[config.mk]
export PLATFORM = asap7
export DESIGN_NAME = vga_frame_reader
export DESIGN_NICKNAME = d
export VERILOG_FILES = /design/src/rtl/vga_pkg.sv /design/src/rtl/vga_timing_gen.sv /design/src/rtl/vga_frame_reader.sv
export SDC_FILE = /design/constraint.sdc
export NUM_CORES = 1
export LEC_CHECK = 0
export ABC_AREA = 1
export ABC_CLOCK_PERIOD_IN_PS = 230
export BUFFER_PORTS_ARGS = -buffer_cell BUFx4_ASAP7_75t_R
export CAP_MARGIN = 20
export CORE_MARGIN = 1.5
export CORE_UTILIZATION = 53
export CORNER = BC
export DETAILED_ROUTE_END_ITERATION = 16
export GPL_TIMING_DRIVEN = 0
export HOLD_SLACK_MARGIN = 15.0
export PLACE_DENSITY = 0.87
export SKIP_LAST_GASP = 1
export SLEW_MARGIN = 20
export SYNTH_ARGS = -nofsm -noshare
export SYNTH_HDL_FRONTEND = slang
export SYNTH_HIERARCHICAL = 1
export SYNTH_MINIMUM_KEEP_SIZE = 0
export SYNTH_SLANG_ARGS = --single-unit
[constraint.sdc]
# times in ps, capacitances in fF
create_clock -name clk -period 230 [get_ports clk]
set_clock_uncertainty 10 [all_clocks]
set_input_delay 46 -clock clk [delete_from_list [all_inputs] [get_ports clk]]
set_output_delay 46 -clock clk [all_outputs]
set_load 1 [all_outputs]
[src/rtl/vga_pkg.sv]
// vga_pkg: 640x480@60 Hz timing constants and pipeline types for the frame reader
package vga_pkg;
    localparam int CNT_W = 10;
    localparam logic [CNT_W-1:0] H_VIS  = 10'd640;
    localparam logic [CNT_W-1:0] H_FP   = 10'd16;
    localparam logic [CNT_W-1:0] H_SYNC = 10'd96;
    localparam logic [CNT_W-1:0] H_BP   = 10'd48;
    localparam logic [CNT_W-1:0] H_TOT  = H_VIS + H_FP + H_SYNC + H_BP;
    localparam logic [CNT_W-1:0] V_VIS  = 10'd480;
    localparam logic [CNT_W-1:0] V_FP   = 10'd10;
    localparam logic [CNT_W-1:0] V_SYNC = 10'd2;
    localparam logic [CNT_W-1:0] V_BP   = 10'd33;
    localparam logic [CNT_W-1:0] V_TOT  = V_VIS + V_FP + V_SYNC + V_BP;
    localparam int PIPE_DEPTH = 2;
    typedef struct packed {
        logic in_img;
        logic visible;
        logic hs;
        logic vs;
    } ctl_t;
    localparam ctl_t CTL_RST = '{in_img: 1'b0, visible: 1'b0, hs: 1'b1, vs: 1'b1};
endpackage

[src/rtl/vga_timing_gen.sv]
// vga_timing_gen: pixel-enable divider, h/v counters, raw sync/visible and frame start pulse
module vga_timing_gen
    import vga_pkg::*;
(
    input  logic             clk,
    input  logic             rst,
    output logic             pix_en_o,
    output logic             clk_25mhz_o,
    output logic [CNT_W-1:0] hc_o,
    output logic [CNT_W-1:0] vc_o,
    output logic             hs_o,
    output logic             vs_o,
    output logic             visible_o,
    output logic             frame_start_o
);
    logic             pix_en_q, clk_25_q, fs_q, fs_d, h_end, v_end;
    logic [CNT_W-1:0] hc_q, hc_d, vc_q, vc_d;

    // next counter values; vc advances only when hc wraps
    always_comb begin
        h_end = hc_q == H_TOT - 1'b1;
        v_end = vc_q == V_TOT - 1'b1;
        hc_d  = h_end ? '0 : hc_q + 1'b1;
        vc_d  = !h_end ? vc_q : (v_end ? '0 : vc_q + 1'b1);
        fs_d  = pix_en_q && hc_q == '0 && vc_q == '0;
    end

    // divider toggles every clk; counters step only on pixel-enable cycles
    always_ff @(posedge clk or negedge rst) begin
        if (!rst) begin
            pix_en_q <= 1'b0;
            clk_25_q <= 1'b0;
            fs_q     <= 1'b0;
            hc_q     <= '0;
            vc_q     <= '0;
        end else begin
            pix_en_q <= !pix_en_q;
            clk_25_q <= pix_en_q;
            fs_q     <= fs_d;
            if (pix_en_q) begin
                hc_q <= hc_d;
                vc_q <= vc_d;
            end
        end
    end

    assign pix_en_o      = pix_en_q;
    assign clk_25mhz_o   = clk_25_q;
    assign hc_o          = hc_q;
    assign vc_o          = vc_q;
    assign hs_o          = !(hc_q >= H_VIS + H_FP && hc_q < H_VIS + H_FP + H_SYNC);
    assign vs_o          = !(vc_q >= V_VIS + V_FP && vc_q < V_VIS + V_FP + V_SYNC);
    assign visible_o     = hc_q < H_VIS && vc_q < V_VIS;
    assign frame_start_o = fs_q;
endmodule

[src/rtl/vga_frame_reader.sv]
// vga_frame_reader: scans a 256x256 grayscale buffer out of memory onto a 640x480 VGA DAC
module vga_frame_reader
    import vga_pkg::*;
#(
    parameter int                ADDR_W    = 18,
    parameter logic [ADDR_W-1:0] ENC_BASE  = 18'h00000,
    parameter logic [ADDR_W-1:0] DEC_BASE  = 18'h10000,
    parameter int                IMG_LOG2W = 8,
    parameter int                IMG_LOG2H = 8,
    parameter int                X0        = 192,
    parameter int                Y0        = 112
) (
    input  logic              clk,
    input  logic              rst,
    input  logic              selected,
    output logic [ADDR_W-1:0] mem_addr,
    output logic              mem_rd_en,
    input  logic [7:0]        mem_rdata,
    output logic              clk_25mhz,
    output logic              h_sync,
    output logic              v_sync,
    output logic              blank_n,
    output logic              sync_n,
    output logic [7:0]        rgb,
    output logic              frame_start
);
    logic                           pix_en, hs, vs, visible, fs, in_img, buf_sel_q, mem_rd_en_q;
    logic                           blank_n_q, h_sync_q, v_sync_q;
    logic [CNT_W-1:0]               hc, vc, hx, vy;
    logic [IMG_LOG2H+IMG_LOG2W:0]   offset;
    logic [ADDR_W-1:0]              mem_addr_q, mem_addr_d;
    logic [7:0]                     rgb_q;
    ctl_t                           ctl_d, ctl_out;
    ctl_t                           ctl_q [PIPE_DEPTH-1];

    vga_timing_gen u_tg (
        .clk          (clk),
        .rst          (rst),
        .pix_en_o     (pix_en),
        .clk_25mhz_o  (clk_25mhz),
        .hc_o         (hc),
        .vc_o         (vc),
        .hs_o         (hs),
        .vs_o         (vs),
        .visible_o    (visible),
        .frame_start_o(fs)
    );

    // image-window test and fetch address; address holds outside the image
    always_comb begin
        hx         = hc - CNT_W'(X0);
        vy         = vc - CNT_W'(Y0);
        in_img     = hc >= CNT_W'(X0) && hx < CNT_W'(1 << IMG_LOG2W) &&
                     vc >= CNT_W'(Y0) && vy < CNT_W'(1 << IMG_LOG2H);
        offset     = {vy[IMG_LOG2H:0], hx[IMG_LOG2W-1:0]};
        mem_addr_d = in_img ? (buf_sel_q ? DEC_BASE : ENC_BASE) + ADDR_W'(offset) : mem_addr_q;
        ctl_d      = '{in_img: in_img, visible: visible, hs: hs, vs: vs};
    end

    // buffer choice only changes at frame start so a frame never mixes buffers
    always_ff @(posedge clk or negedge rst) begin
        if (!rst)
            buf_sel_q <= 1'b0;
        else if (fs)
            buf_sel_q <= selected;
    end

    // stage 0 fetch plus control delay line matching the memory read latency
    always_ff @(posedge clk or negedge rst) begin
        if (!rst) begin
            mem_addr_q  <= '0;
            mem_rd_en_q <= 1'b0;
            for (int i = 0; i < PIPE_DEPTH - 1; i++) ctl_q[i] <= CTL_RST;
        end else if (pix_en) begin
            mem_addr_q  <= mem_addr_d;
            mem_rd_en_q <= in_img;
            ctl_q[0]    <= ctl_d;
            for (int i = 1; i < PIPE_DEPTH - 1; i++) ctl_q[i] <= ctl_q[i-1];
        end
    end

    assign ctl_out = ctl_q[PIPE_DEPTH-2];

    // output stage: pixel data gated by the delayed image flag, syncs aligned with it
    always_ff @(posedge clk or negedge rst) begin
        if (!rst) begin
            rgb_q     <= 8'h00;
            blank_n_q <= 1'b0;
            h_sync_q  <= 1'b1;
            v_sync_q  <= 1'b1;
        end else if (pix_en) begin
            rgb_q     <= ctl_out.in_img ? mem_rdata : 8'h00;
            blank_n_q <= ctl_out.visible;
            h_sync_q  <= ctl_out.hs;
            v_sync_q  <= ctl_out.vs;
        end
    end

    assign mem_addr    = mem_addr_q;
    assign mem_rd_en   = mem_rd_en_q;
    assign rgb         = rgb_q;
    assign blank_n     = blank_n_q;
    assign h_sync      = h_sync_q;
    assign v_sync      = v_sync_q;
    assign sync_n      = 1'b0;
    assign frame_start = fs;
endmodule
==> results.md <==
## Run status
- **status** finished, final reports clean

## Timing
- **measured slew at the worst slew-check pin** 119.9 ps
- **sum of negative setup slack** 0 ps
- **Final Setup Violations** 0
- **worst-case headroom to the max-slew limit** 62.54%
- **Period Utilization, post-route** 96.56%
- **Final Hold Fails** 0
- **minimum period implied by the final worst setup slack** 222.1 ps
- **final worst hold slack** 17.79 ps
- **Max Fclk** 4503 MHz
- **setup repair after global routing missed its margin** no
- **final-report max-slew violation count** 0

## Cells and area
- **number of diodes** 0
- **Layout Utilization** 68.54%
- **Synth-to-Final Area Change** 24.10%
- **multi-input logic area** 21.72 µm²
- **layout cell share with drive strength beyond 1** 32.46%
- **count of fill cells added during filler insertion** 412
- **footprint of the flip-flops and latches** 21.61 µm²
- **Final nets** 462

## GRT
- **first-pass GRT wire length** 1336 µm
- **via count of the first global-routing pass** 2933
- **GRT Residual Overflow** 0
- **overall routing resource usage** 6.684%
- **pin count of the biggest net entering global routing** 58

## Route
- **DRC violations left** 0
- **M3 routed wirelength** 424 µm
- **wire length on M2** 276 µm
- **WL/cell** 1.523 µm
- **via count of the routed design** 3026
- **final wirelength** 798 µm
- **router iterations before antenna repair** 4
- **sum of M4 wire segment lengths after detailed routing** 58 µm
- **drt initial violations** 44
- **number of nets with antenna violations after detailed routing** 0
- **highest routed metal layer** M5
- **vias per std cell** 5.775

## Clocking
- **cts bufs inserted** 9
- **TritonCTS clock tree** done
- **insertion delay to the later sink of the worst-skew pair** 45 ps
- **clock-pin slew on the worst setup and hold paths** 22 ps
- **CTS H-tree depth** 3
- **# clock sinks** 57
- **CTS Root Cell** BUFx2
- **CTS max path bufs** 2

## Setup path
- **kind of capture point of the worst setup path** register
- **launch instance of the worst register-to-register path** u_tg/hc_o[8]
- **depth of the worst register-to-register path** 10
- **slowest cell on the critical path** DFFASRHQNx1
- **critical path start-end classification** reg2reg
- **sort of element at the start of the critical path** register
- **worst r2r dst** mem_addr[3]
- **arrival time at the worst endpoint** 243 ps
- **worst reg2reg setup slack** 8 ps
- **Worst Path Max Fanout** 10
- **Data required, critical path** 251 ps
- **CP cell instances** INVx2 -> INVx1 -> NAND3x1 -> AOI21x1 -> BUFx6f -> OAI21x1 -> BUFx6f -> BUFx12f -> NOR2x2 -> NOR2x2
- **highest cell delay on the worst timing path** 58 ps

## Power and ir drop
- **worst-case vdd ir drop** 4.068 mV
- **proportion of power drawn by the clock network** 50.9%
- **relative contribution of combinational cells to total power** 5.6%
- **static power due to leakage** 32.10 nW
- **power density over the cells** 8550 nW/µm²
- **switching power** 162.5 µW
- **Internal Dissipation** 345.8 µW
- **sequential fraction of design power** 43.5%
- **Sw Share** 31.96%

## Job
- **Maximum Capacitance Violations** 0

## Synth
- **number of flip-flops and latches in the synthesized netlist** 57
- **synthesized area** 47.91 µm²
- **post-synthesis xor/xnor area fraction** 4.382%
- **main combinational cell family by area after synthesis** simple AND/OR/NAND/NOR gates
- **per-instance average area after synthesis** 0.1474 µm²
- **Yosys cell types** 33
- **register area share after synthesis** 45.10%
- **adder and majority cell fraction of the synthesized area** 0%
- **complex-gate fraction of the synthesized area** 13.66%
- **post-synthesis cell count** 325
- **synthesized-area fraction occupied by and/or/nand/nor cells** 27.30%
- **yosys warns** 33

## Die
- **initial core utilization** 55.23%
- **area of the core** 86.75 µm²
- **Die H** 12.51 µm
- **Total Die Area** 156.4 µm²
- **cell row count** 34
- **width of the chip** 12.51 µm
- **number of primary I/O pins** 44

## Placement
- **dpl hpwl** 598.7 µm
- **Final Wtd Congestion** 0.5210
- **Port Buffers** 42

## Worst hold path
- **Hold Crit Endpoint** rgb[2]
- **worst hold-check path type** in2reg
- **launch instance of the worst min-delay path** mem_rdata[2]
- **cell depth of the worst min-delay path** 3

==> cell usage after synthesis <==
cell type    number  area [µm²]
INVx1            61       2.668
DFFASRHQNx1      57       21.61
NOR2x1           44       3.849
AOI21x1          30       3.499
NOR2x2           24       3.499
NAND2x1          18       1.575
XOR2x2           12       1.925
AO21x1            8      0.6998
AO22x1            8       1.050
OAI21x1           7      0.8165
NAND3x1           6      0.9623
AND4x1            5      0.5103
BUFx6f            5      0.7290
NAND2x2           5      0.7290
AND2x2            3      0.2624
BUFx2             3      0.2187
INVx2             3      0.1750
INVx3             3      0.2187
OA21x2            3      0.3062
AND2x4            2      0.2916
AND3x1            2      0.1750
BUFx3             2      0.1750
NAND3x2           2      0.5832
OR3x1             2      0.1750
TIEHIx1           2     0.08748
AND5x1            1      0.1166
AOI211x1          1      0.1750
BUFx12f           1      0.2624
NOR3x1            1      0.1604
OR2x2             1     0.08748
OR4x1             1      0.1021
TIELOx1           1     0.04374
XOR2x1            1      0.1750
==> cell families (layout without fill, tap and decap cells) <==
| group | count (synthesis) | count (layout) |
|---|---|---|
| AO/OA/AOI/OAI | 57 | 57 |
| XOR/XNOR | 13 | 13 |
| buffers and inverters | 78 | 154 |
| AND/OR/NAND/NOR | 117 | 117 |
| other | 3 | 58 |
| flip-flops | 57 | 57 |
==> through the flow <==
step	setup slack, ps	instances	area [µm²]	power (mW)
final	7.913	524	59.46	0.5084
after global routing	1.132	524	59.46	0.5235
after CTS	1.824	516	58.77	0.5079
after detailed placement	5.470	490	56.59	0.2514
after global placement	8.922	490	56.59	0.2514
after floorplan	20.02	380	50.32	0.2382
==> timing repair <==
| action | 4_1_cts | 5_1_grt |
|---|---|---|
| hold endpoints to repair | 57 | 3 |
| endpoints found under the setup margin | 1 | 9 |
| setup buffers | 0 | 5 |
| resized for setup | 1 | 2 |
| hold buffers | 10 | 3 |
==> layout by cell type (no fill, tap or decap), drive strengths merged, types with 2 or more instances in the layout <==
cell type  count
NAND2         23
OR3            2
NOR2          68
BUF           83
AND2           5
INV           71
AO22           8
DFFASRHQN     57
AND3           2
OAI21          7
OA21           3
AOI21         30
AO21           8
TIEHI         57
XOR2          13
AND4           5
NAND3          8
==> how the worst max path moves through the flow <==
stage | startpoint | to | cells past startpoint | slack, ps
6_report | u_tg/hc_o[8] | mem_addr[3] | 10 | 8
4_1_cts | u_tg/hc_o[6] | mem_addr[3] | 11 | 2
3_5_place_dp | u_tg/hc_o[8] | mem_addr[3] | 10 | 5
2_1_floorplan | u_tg/hc_o[8] | mem_addr[8] | 10 | 20
3_3_place_gp | u_tg/hc_o[8] | mem_addr[5] | 10 | 9
5_1_grt | u_tg/vc_o[6] | mem_addr[7] | 7 | 1
==> flip-flops by register name, indices dropped and copies added (netlist names) <==
register and flops:
blank_n 1, buf_sel_q 1, ctl_out 4, h_sync 1
mem_addr 18, rgb 8, u_tg/clk_25mhz_o 1, u_tg/frame_start_o 1
u_tg/hc_o 10, u_tg/pix_en_o 1, u_tg/vc_o 10, v_sync 1
==> worst max-delay path, delay by kind of cell, from the launching register on <==
family / cells / cell delay [ps]
buf+inv: 5 / 88
flops: 1 / 58
simple gates: 3 / 29
compound gates: 2 / 18
==> power groups by stage <==
stage | Clock (mW) | Combinational, mW | Sequential (mW)
global route | 0.272 | 0.0303 | 0.221
floorplan | 0 | 0.00962 | 0.229
CTS | 0.260 | 0.0266 | 0.221
finish | 0.259 | 0.0282 | 0.221
global placement | 0 | 0.0227 | 0.229
detailed placement | 0 | 0.0228 | 0.229
==> routing by layer <==
layer	track usage [%]	up-vias
M6	0	0
M5	2.960	0
M4	1.166	43
M2	14.37	1666
M7	0	-
M3	14.06	136
M1	-	1181
==> final cells by class <==
class | instances | area share [%]
plain buffers | 11 | 2.330
clock buffers | 12 | 1.913
clock inverters | 4 | 0.5150
inverters | 67 | 5.223
multi-input cells | 187 | 36.54
flip-flops and latches | 57 | 36.34
well taps | 68 | 3.335
tie cells | 58 | 4.267
repair buffers | 60 | 9.539
Power figures use the tool's default switching activity.
